===== config.mk =====
export PLATFORM = asap7
export DESIGN_NAME = seven_seg_scanner
export DESIGN_NICKNAME = d
export VERILOG_FILES = /design/src/rtl/seven_seg_scanner.sv
export SDC_FILE = /design/constraint.sdc
export NUM_CORES = 1
export LEC_CHECK = 0
export ABC_AREA = 1
export BUFFER_PORTS_ARGS = -buffer_cell BUFx4_ASAP7_75t_R
export CAP_MARGIN = 20
export CORE_MARGIN = 1
export CORE_UTILIZATION = 56
export CORNER = BC
export DETAILED_ROUTE_END_ITERATION = 10
export PLACE_DENSITY = 0.77
export RECOVER_POWER = 50
export SKIP_CTS_REPAIR_TIMING = 1
export SYNTH_ARGS = -nofsm -noshare
export SYNTH_HDL_FRONTEND = slang
export SYNTH_SLANG_ARGS = --single-unit

===== constraint.sdc =====
# times in ps, capacitances in fF
create_clock -name clk -period 300 [get_ports clk]
set_input_delay 60 -clock clk [delete_from_list [all_inputs] [get_ports clk]]
set_output_delay 60 -clock clk [all_outputs]
set_load 1 [all_outputs]

===== src/rtl/seven_seg_scanner.sv =====
// Multiplexed N-digit seven-segment scanner: hex decode, anode time-division, inter-digit blanking.
// Define SEVEN_SEG_SCANNER_DIM_EN to add a 4-bit brightness PWM on the anodes.
module seven_seg_scanner #(
  parameter int unsigned NUM_DIGITS     = 4,
  parameter int unsigned CLK_HZ         = 48000000,
  parameter int unsigned SCAN_HZ        = 250,
  parameter int unsigned BLANK_CYCLES   = 48,
  parameter bit          SEG_ACTIVE_LOW = 1'b1,
  parameter bit          AN_ACTIVE_LOW  = 1'b1
) (
  input  logic                    clk,
  input  logic                    reset,
  input  logic [4*NUM_DIGITS-1:0] digits_i,
  input  logic [NUM_DIGITS-1:0]   dp_i,
  input  logic [NUM_DIGITS-1:0]   digit_en_i,
`ifdef SEVEN_SEG_SCANNER_DIM_EN
  input  logic [3:0]              brightness_i,
`endif
  output logic [6:0]              seg_o,
  output logic                    dp_o,
  output logic [NUM_DIGITS-1:0]   an_o,
  output logic                    frame_start_o
);

  localparam int unsigned Dwell =
      (SCAN_HZ * NUM_DIGITS == 0) ? 0 : CLK_HZ / (SCAN_HZ * NUM_DIGITS);
  localparam int unsigned SlotW = (Dwell > 1) ? $clog2(Dwell) : 1;
  localparam int unsigned IdxW  = (NUM_DIGITS > 1) ? $clog2(NUM_DIGITS) : 1;

  localparam logic [SlotW-1:0] SlotLast = SlotW'(Dwell - 1);
  localparam logic [SlotW-1:0] BlankLim = SlotW'(BLANK_CYCLES);
  localparam logic [IdxW-1:0]  IdxLast  = IdxW'(NUM_DIGITS - 1);

  if (NUM_DIGITS < 1 || NUM_DIGITS > 8) begin : gen_bad_digits
    $error("seven_seg_scanner: NUM_DIGITS must be in 1..8");
  end
  if (Dwell <= BLANK_CYCLES) begin : gen_bad_dwell
    $error("seven_seg_scanner: slot dwell must exceed BLANK_CYCLES");
  end

  typedef enum logic [0:0] {StBlank, StShow} state_e;

  // With no blanking, slot 0 is already a SHOW cycle.
  localparam state_e StateRst = (BLANK_CYCLES == 0) ? StShow : StBlank;

  state_e                state_q, state_d;
  logic [SlotW-1:0]      slot_q, slot_d;
  logic [IdxW-1:0]       idx_q, idx_d;
  logic [3:0]            snap_nib_q, snap_nib_d;
  logic                  snap_dp_q, snap_dp_d;
  logic                  snap_en_q, snap_en_d;
  logic [6:0]            seg_q, seg_d;
  logic                  dp_q, dp_d;
  logic [NUM_DIGITS-1:0] an_q, an_d;
  logic                  fs_q, fs_d;
  logic [6:0]            seg_on;
  logic                  dp_on;
  logic [NUM_DIGITS-1:0] an_on;
  logic                  an_gate;

`ifdef SEVEN_SEG_SCANNER_DIM_EN
  logic [3:0] pwm_q;

  always_ff @(posedge clk) begin
    if (reset) pwm_q <= 4'd0;
    else       pwm_q <= pwm_q + 4'd1;
  end

  assign an_gate = (pwm_q <= brightness_i);
`else
  assign an_gate = 1'b1;
`endif

  function automatic logic [6:0] glyph(input logic [3:0] nib);
    logic [6:0] g;
    case (nib)
      4'h0: g = 7'h3F;
      4'h1: g = 7'h06;
      4'h2: g = 7'h5B;
      4'h3: g = 7'h4F;
      4'h4: g = 7'h66;
      4'h5: g = 7'h6D;
      4'h6: g = 7'h7D;
      4'h7: g = 7'h07;
      4'h8: g = 7'h7F;
      4'h9: g = 7'h6F;
      4'hA: g = 7'h77;
      4'hB: g = 7'h7C;
      4'hC: g = 7'h39;
      4'hD: g = 7'h5E;
      4'hE: g = 7'h79;
      4'hF: g = 7'h71;
      default: g = 7'h00;
    endcase
    return g;
  endfunction

  always_comb begin
    slot_d     = slot_q + SlotW'(1);
    idx_d      = idx_q;
    snap_nib_d = snap_nib_q;
    snap_dp_d  = snap_dp_q;
    snap_en_d  = snap_en_q;
    seg_on     = 7'h00;
    dp_on      = 1'b0;
    an_on      = '0;

    if (slot_q == SlotLast) begin
      slot_d = '0;
      idx_d  = (idx_q == IdxLast) ? '0 : idx_q + IdxW'(1);
    end
    state_d = (slot_d < BlankLim) ? StBlank : StShow;

    // The snapshot taken this cycle already feeds this cycle's output decode.
    if (slot_q == '0) begin
      snap_nib_d = digits_i[{idx_q, 2'b00} +: 4];
      snap_dp_d  = dp_i[idx_q];
      snap_en_d  = digit_en_i[idx_q];
    end

    unique case (state_q)
      StShow: begin
        if (snap_en_d) begin
          seg_on        = glyph(snap_nib_d);
          dp_on         = snap_dp_d;
          an_on[idx_q]  = an_gate;
        end
      end
      default: ;
    endcase

    seg_d = seg_on ^ {7{SEG_ACTIVE_LOW}};
    dp_d  = dp_on ^ SEG_ACTIVE_LOW;
    an_d  = an_on ^ {NUM_DIGITS{AN_ACTIVE_LOW}};
    fs_d  = (slot_q == '0) && (idx_q == '0);
  end

  always_ff @(posedge clk) begin
    if (reset) begin
      state_q    <= StateRst;
      slot_q     <= '0;
      idx_q      <= '0;
      snap_nib_q <= 4'h0;
      snap_dp_q  <= 1'b0;
      snap_en_q  <= 1'b0;
      seg_q      <= {7{SEG_ACTIVE_LOW}};
      dp_q       <= SEG_ACTIVE_LOW;
      an_q       <= {NUM_DIGITS{AN_ACTIVE_LOW}};
      fs_q       <= 1'b0;
    end else begin
      state_q    <= state_d;
      slot_q     <= slot_d;
      idx_q      <= idx_d;
      snap_nib_q <= snap_nib_d;
      snap_dp_q  <= snap_dp_d;
      snap_en_q  <= snap_en_d;
      seg_q      <= seg_d;
      dp_q       <= dp_d;
      an_q       <= an_d;
      fs_q       <= fs_d;
    end
  end

  assign seg_o         = seg_q;
  assign dp_o          = dp_q;
  assign an_o          = an_q;
  assign frame_start_o = fs_q;

endmodule


==> results of run 1 <==
[final cells by class]
class | instances | area share [%]
Multi-Input combinational cell | 220 | 54.23
Timing Repair Buffer | 38 | 8.893
Tap cell | 60 | 4.012
Clock buffer | 8 | 1.805
Inverter | 51 | 5.650
Sequential cell | 38 | 25.41
[how the worst max path moves through the flow]
stage / slack [ps] / startpoint / endpoint
2_1_floorplan: 75 / idx_q[1] / seg_o[5]
3_3_place_gp: 65 / idx_q[1] / seg_o[5]
3_5_place_dp: 62 / idx_q[1] / seg_o[5]
4_1_cts: 63 / idx_q[1] / seg_o[5]
5_1_grt: 41 / idx_q[1] / seg_o[1]
6_report: 51 / idx_q[1] / seg_o[1]
[flip-flops by register name (all words and copies together), names as in the netlist]
signal	cells
an_o	4
dp_o	1
frame_start_o	1
idx_q	2
seg_o	7
slot_q	16
snap_dp_q	1
snap_en_q	1
snap_nib_q	4
state_q	1
[stage by stage]
stage | setup WS, ps | util, % | area (um^2) | power, W
after floorplan | 75.39 | - | 38.24 | 0.0002807
after global placement | 64.99 | 64.45 | 42.85 | 0.0002998
after detailed placement | 62.09 | 64.45 | 42.85 | 0.0002998
after CTS | 63.10 | 65.64 | 43.64 | 0.0004156
after global routing | 41.44 | 65.59 | 43.61 | 0.0004245
final | 50.67 | 65.59 | 43.61 | 0.0004137
[worst min-delay path, cell delays in order, from the launching register on]
cell and delay [ps]:
DFFHQNx1 40, AOI21x1 9, NAND2x1 6
[cells in the final DEF, fill, tap and decap left out, types with 3 or more instances in the layout]
cell type | Yosys | final
BUFx2 | 2 | 6
NAND2x1 | 45 | 45
DFFHQNx1 | 38 | 38
AOI22x1 | 4 | 4
INVx3 | 4 | 3
OAI22x1 | 3 | 3
AO22x1 | 4 | 4
AND3x1 | 12 | 12
NAND3x1 | 8 | 8
NOR2x1 | 46 | 46
XOR2x2 | 4 | 4
INVx2 | 3 | 3
OAI21x1 | 26 | 26
NAND2x2 | 17 | 17
AOI21x1 | 15 | 15
OA21x2 | 4 | 4
AND2x2 | 12 | 12
BUFx4 | 0 | 38
INVx1 | 42 | 43
AO21x1 | 6 | 6
NOR2x2 | 8 | 8
[power by group]
group          leakage [nW]  switching (W)  total (W)  internal [W]
Clock                 0.576      0.0000646   0.000122     0.0000573
Sequential             5.73     0.00000308   0.000198      0.000195
Combinational          22.1      0.0000579  0.0000935     0.0000356
Total                  28.4       0.000126   0.000414      0.000288
[per-layer routing]
metal,GRT usage (%),part of all wire [%],vias up
M2,15.56,39,1298
M1,-,-,1063
M4,1.871,5.2,24
M5,2.609,4.0,0
M6,0,0,0
M7,0,0,-
M3,15.97,51,94
[logic make-up (layout without fill, tap and decap cells)]
family                 Yosys count  after routing  share of synthesized area, %
flip-flops                      38             38                         28.97
AND/OR/NAND/NOR                153            153                         40.75
XOR/XNOR                         5              5                         2.097
buffers and inverters           59             97                         9.188
AO/OA/AOI/OAI                   62             62                         18.99
==> metrics.txt, run 1 <==
Detailed Place HPWL 518 um; Tot GR Track Use 7.448%; core footprint 66.48 um^2; top post-synthesis cells by count 46 x NOR2x1, 45 x NAND2x1, 42 x INVx1; delay-heaviest family, CP compound AO/OA/AOI/OAI gates; leak pwr 28.40 nW; fmax 4011 MHz; element type at the critical path end flop; post-synthesis cell type count 29; Worst R2R Path Depth 9; clock buffer depth 2; WHS Path Cells 2; Final setup viols 0; post-detailed-route count of antenna-violating nets 0; VDD IR-drop max 2682 uV; number of global-route vias before repair 2438; Final GP Congestion 0.5837; CP Cell Sequence INVx1 > NOR2x1 > AOI22x1 > NAND2x1 > OAI21x1 > OAI21x1 > NOR2x1 > NOR2x1 > NAND2x1; Layout fillers 365; Clk Latency, worst-skew pair 39 ps; clk root buf BUFx2; reg-to-reg critical path startpoint idx_q[1]; worst min path class reg2reg; minimum clock period 249.3 ps; final setup TNS 0 ps; remaining global-route overflow 0; Cells after DPL 407; WL M2 236 um; synth warn 1; largest net degree at the start of global routing 13; Least-Margin Pin Slew 69.34 ps; Synth-to-Final Area Change 14.03%; Die W 10.26 um; Die Y-Extent 10.26 um; drt pass-1 iters 3; Worst Path Arrival 281 ps; outcome completed; Syn Area/Cell 0.1206 um^2; WL M4 31 um; count leader, synth NOR2x1; post-DR wirelength/cell 1.448 um; Final period util 83.11%; IO buf count 38; top cell type by total area after synthesis DFFHQNx1; Slew HR 78.33%; Post-Syn Area 38.24 um^2; ys async rst share 0%; Net Count, Synth 343; crit-path max cell delay 63 ps; Hold WS 40.21 ps; Max FO, Critical Path 7; CP Class reg2reg; area occupied by multi-input gates 23.65 um^2; clk sinks 38; slowest CP cell DFFHQNx1; most frequent CP cell NOR2x1; clock transition at the registers of the reported paths 27 ps; Vias/cell 5.973; post-synthesis sequential area ratio 28.97%; layout cell share with drive strength beyond 1 28.73%; RR Endpoint seg_o[1]; PD cells 9486 nW/um^2; Die ar. 105.3 um^2; Mapped Cells 317; post-layout net count 380; TritonCTS Buffers 5; largest cells by area after synthesis DFFHQNx1 29%, NOR2x1 11%, NAND2x1 10%; CTS tree built; first-pass GRT wire length 1.045 mm; WL M3 309 um; count of final hold-check violations 0; flop-to-flop setup slack 51 ps; H-tree level count 2; max-capacitance violation count 0; count of state elements after synthesis 38; Initial Util 57.52%; DRC 0; Worst Hold Path EP dp_o; final cell count without fillers 415; Buf+Inv Stages, Crit Path 1; row count 30; worst hold start state_q; Final Max Slew Viols 0; register area 11.08 um^2; vias 2479; WP data required 331 ps; Final Skew 3.707 ps; critical path depth 9; I/O pin count 39; RSZ-0062 raised after global routing false; ant diodes 0; Startpoint Class flop; DRT iter0 DRCs 28; Routed WL 601 um; Synth top area share 28.97%; Main synth FF type DFFHQNx1
Power figures use the tool's default switching activity.
==> inputs of run 2 (changes only) <==
Settings changed: CORE_UTILIZATION 56 to 53.
Clock period 300 ps to 208 ps, I/O delays scaled along.
==> run 2 against run 1 <==
The run now ends with negative setup slack unresolved. Via count up 8.6%. Sequential share of layout area down 2.8 points. Global-route usage up 0.43 points. Combinational power up 74%. Worst setup slack worse by 54 ps. Critical path type unchanged.
==> metrics.txt, run 2 (synthesis results as in run 1) <==
outcome finished with violations; violated checks negative setup slack; core footprint 70.51 um^2; slowest CP cell DFFHQNx2; post-DR wirelength/cell 1.439 um; Die Y-Extent 10.49 um; post-detailed-route count of antenna-violating nets 0; Synth-to-Final Area Change 30.39%; Tot GR Track Use 7.878%; Layout fillers 378; Final period util 101.8%; max reg flops 16; largest net degree at the start of global routing 13; crit-path max cell delay 63 ps; Reg with most FFs slot_q; remaining global-route overflow 0; fmax 4724 MHz; final setup TNS -12.09 ps; VDD IR-drop max 4625 uV; final cell count without fillers 469; leak pwr 37.21 nW; ant diodes 0; row count 31; Routed WL 675 um; WP data required 240 ps; I/O pin count 39; first-pass GRT wire length 1.124 mm; Buf+Inv Stages, Crit Path 2; clk root buf BUFx2; Detailed Place HPWL 571.1 um; layout cell share with drive strength beyond 1 43.98%; Least-Margin Pin Slew 67.23 ps; drt pass-1 iters 3; Final setup viols 5; minimum clock period 211.7 ps; Final Skew 4.114 ps; Max FO, Critical Path 6; count of final hold-check violations 0; Vias/cell 5.740; Die W 10.49 um; clock transition at the registers of the reported paths 29 ps; max-capacitance violation count 0; Startpoint Class flop; post-layout net count 432; delay-heaviest family, CP simple AND/OR/NAND/NOR gates; element type at the critical path end flop; Die ar. 110.1 um^2; WL M4 42 um; IO buf count 38; DRC 0; WL M3 360 um; clock buffer depth 2; TritonCTS Buffers 5; number of global-route vias before repair 2604; Cells after DPL 454; Final GP Congestion 0.5606; Final Max Slew Viols 0; flop-to-flop setup slack -4 ps; total power 0.0006912 W; Slew HR 78.99%; worst min path class in2reg; most common cell after layout, fill and taps aside BUFx3; PD cells 13860 nW/um^2; RSZ-0062 raised after global routing true; WL M2 252 um; H-tree level count 2; Worst Path Arrival 244 ps; CP Class reg2reg; CP Cell Sequence NAND2x2 > INVx3 > AOI22x1 > NAND2x1 > OAI21x1 > INVx3 > OR4x1 > NAND2x2; DRT iter0 DRCs 40; Initial Util 54.24%; clk sinks 38; setup ws final -3.675 ps; most frequent cells in the layout 46 x BUFx3, 41 x INVx1, 40 x NAND2x1, 40 x NOR2x1, 38 x BUFx4; CTS tree built; vias 2692; Clk Latency, worst-skew pair 40 ps
==> run 2: cell types whose count changed in the layout (fill, tap and decap cells not counted), moves of 6 or more <==
cell | previous run | this run
DFFHQNx2 | 0 | 12
NOR2x2 | 8 | 14
BUFx3 | 0 | 46
DFFHQNx1 | 38 | 26
BUFx6f | 0 | 6
NOR2x1 | 46 | 40
==> run 2: worst register-to-register path, stage delays in order (launching register included) <==
cell      delay [ps]
DFFHQNx2          63
NAND2x2           19
INVx3             11
AOI22x1           15
NAND2x1           10
OAI21x1           29
INVx3             14
OR4x1             31
NAND2x2           11
==> run 2: area by class of cell <==
| class | count | area (um^2) | area share [%] |
|---|---|---|---|
| Sequential cell | 38 | 11.26 | 22.57 |
| Inverter | 51 | 2.522 | 5.058 |
| Clock buffer | 8 | 1.152 | 2.310 |
| Tap cell | 62 | 1.808 | 3.626 |
| Multi-Input combinational cell | 220 | 24.35 | 48.83 |
| Timing Repair Buffer | 90 | 8.777 | 17.60 |
==> run 2: per-stage QoR <==
| stage | util [%] | instance area [um^2] | setup WS (ps) | hold WS [ps] |
|---|---|---|---|---|
| after floorplan | - | 38.30 | -8.747 | 38.51 |
| after global placement | 66.94 | 47.20 | -3.345 | 42.51 |
| after detailed placement | 66.94 | 47.20 | -5.615 | 43.02 |
| after CTS | 68.57 | 48.35 | -7.468 | 21.94 |
| after global routing | 70.72 | 49.86 | -9.352 | 22.14 |
| final | 70.72 | 49.86 | -3.675 | 22.78 |
==> run 2: power by group <==
part	switching, W	internal [W]	leakage [nW]	total, W
clock	0.0000997	0.000140	0.989	0.000240
combinational	0.0000915	0.0000719	30.0	0.000163
sequential	0.00000534	0.000282	6.27	0.000288
total	0.000197	0.000495	37.2	0.000691
==> run 2: final timing paths <==
kind / from / endpoint / cells past startpoint
worst max-delay path: idx_q[0] / seg_o[5] / 8
worst min-delay path: reset / state_q / 2
worst max register to register: idx_q[0] / seg_o[5] / 8
worst min register to register: state_q / dp_o / 2
==> run 2: layer usage <==
metal	up-vias	share of wire, %	track usage [%]
M1	1167	-	-
M4	23	6.2	2.168
M7	-	0	0
M3	97	53	17.41
M5	0	2.8	1.874
M2	1405	37	16.41
M6	0	0	0
==> inputs of run 3 (changes only) <==
Settings changed: CAP_MARGIN 20 to default, SKIP_CTS_REPAIR_TIMING 1 to default.
==> run 3 against run 2 <==
The flow still finishes with violations (negative setup slack). Sequential cell count unchanged. Clock skew up 0.28 ps. Worst hold slack gained 1.2 ps. Combinational power about the same. Via count increased by 0.56%. Core utilization increased by 0.14 points. Maximum frequency about the same. Cell area rose by 0.20%. Die area unchanged. Largest cell class unchanged. Highest routed layer unchanged.
==> metrics.txt, run 3 (synthesis results as in run 1) <==
Detailed Place HPWL 571.1 um; DRT iter0 DRCs 48; Die ar. 110.1 um^2; PD cells 13830 nW/um^2; vias 2707; post-layout net count 437; violated checks negative setup slack; clock buffer depth 2; Hold WS 24.01 ps; post-DR wirelength/cell 1.451 um; Slew HR 79.17%; clock transition at the registers of the reported paths 30 ps; fmax 4726 MHz; WL M4 41 um; hold buffer count at CTS 0; Die Y-Extent 10.49 um; largest net degree at the start of global routing 13; Synth-to-Final Area Change 30.65%; RSZ-0062 raised after global routing true; Final GP Congestion 0.5606; Die W 10.49 um; first-pass GRT wire length 1.175 mm; max reg flops 16; outcome finished with violations; minimum clock period 211.6 ps; Vias/cell 5.711; number of global-route vias before repair 2697; CTS tree built; most common cell after layout, fill and taps aside BUFx3; ant diodes 0; layout cell share with drive strength beyond 1 42.72%; final setup TNS -11.65 ps; clk root buf BUFx2; DRC 0; Clk Latency, worst-skew pair 40 ps; max-capacitance violation count 0; Initial Util 54.24%; clk sinks 38; most frequent cells in the layout 49 x BUFx3, 44 x NOR2x1, 41 x INVx1, 41 x NAND2x1, 38 x BUFx4; Final period util 101.7%; worst min path class in2reg; Tot GR Track Use 8.225%; row count 31; WL M2 261 um; drt pass-1 iters 4; count of final hold-check violations 0; CP Class reg2reg; Final setup viols 6; WL M3 364 um; WP data required 240 ps; Max FO, Critical Path 6; VDD IR-drop max 4597 uV; Final Skew 4.398 ps; Reg with most FFs slot_q; leak pwr 37.52 nW; TritonCTS Buffers 5; IO buf count 38; Routed WL 688 um; Least-Margin Pin Slew 66.64 ps; H-tree level count 2; I/O pin count 39; remaining global-route overflow 0; Final Max Slew Viols 0; element type at the critical path end flop; Worst Path Arrival 243 ps; Startpoint Class flop; flop-to-flop setup slack -4 ps; post-detailed-route count of antenna-violating nets 0; core footprint 70.51 um^2; Layout fillers 381; setup ws final -3.606 ps
[run 3: path summary, 6_finish.rpt]
check,to,startpoint,cells past startpoint
max,seg_o[5],idx_q[0],8
min,state_q,reset,2
max reg2reg,seg_o[5],idx_q[0],8
min reg2reg,dp_o,state_q,2
[run 3: cell type report]
cell class	count	area, um^2	share of cell area (%)
Multi-Input combinational cell	220	24.00	48.03
Sequential cell	38	11.21	22.44
Timing Repair Buffer	95	9.258	18.53
Inverter	51	2.537	5.077
Tap cell	62	1.808	3.618
Clock buffer	8	1.152	2.305
[run 3: repair_timing]
| item | 4_1_cts | 5_1_grt |
|---|---|---|
| gates resized for setup | 10 | 4 |
| pin swaps | 15 | 5 |
| setup endpoints to repair | 8 | 14 |
| setup buffers | 10 | 2 |
[run 3: metal layers]
layer | share of wire [%] | vias to the layer above | track usage [%]
M1 | - | 1177 | -
M5 | 2.9 | 0 | 1.874
M6 | 0 | 0 | 0
M4 | 6.0 | 24 | 2.021
M7 | 0 | - | 0
M3 | 53 | 100 | 18.54
M2 | 38 | 1406 | 16.99
[run 3: critical path, stage by stage (launching register included)]
cell      delay, ps
DFFHQNx2         63
INVx3            17
NOR2x2           13
AOI22x1          14
NAND2x1          10
OAI21x1          29
INVx3            13
OR4x1            30
NAND2x2          11
[run 3: through the flow]
stage               total power [W]  setup WS, ps  instance area (um^2)  cells  utilization, %
floorplan                 0.0004049        -8.747                 38.30    317               -
detailed placement        0.0004552        -5.615                 47.20    454           66.94
global placement          0.0004540        -3.345                 47.20    454           66.94
finish                    0.0006909        -3.606                 49.97    474           70.86
CTS                       0.0006907        -1.770                 49.66    472           70.43
global route              0.0007060        -10.25                 49.97    474           70.86
[run 3: where the power goes]
group          total (W)  leakage, nW  internal (W)  switching, W
Combinational   0.000165         30.4     0.0000734     0.0000917
Sequential      0.000286         6.14      0.000282    0.00000388
Clock           0.000240        0.989      0.000141     0.0000994
Total           0.000691         37.5      0.000496      0.000195
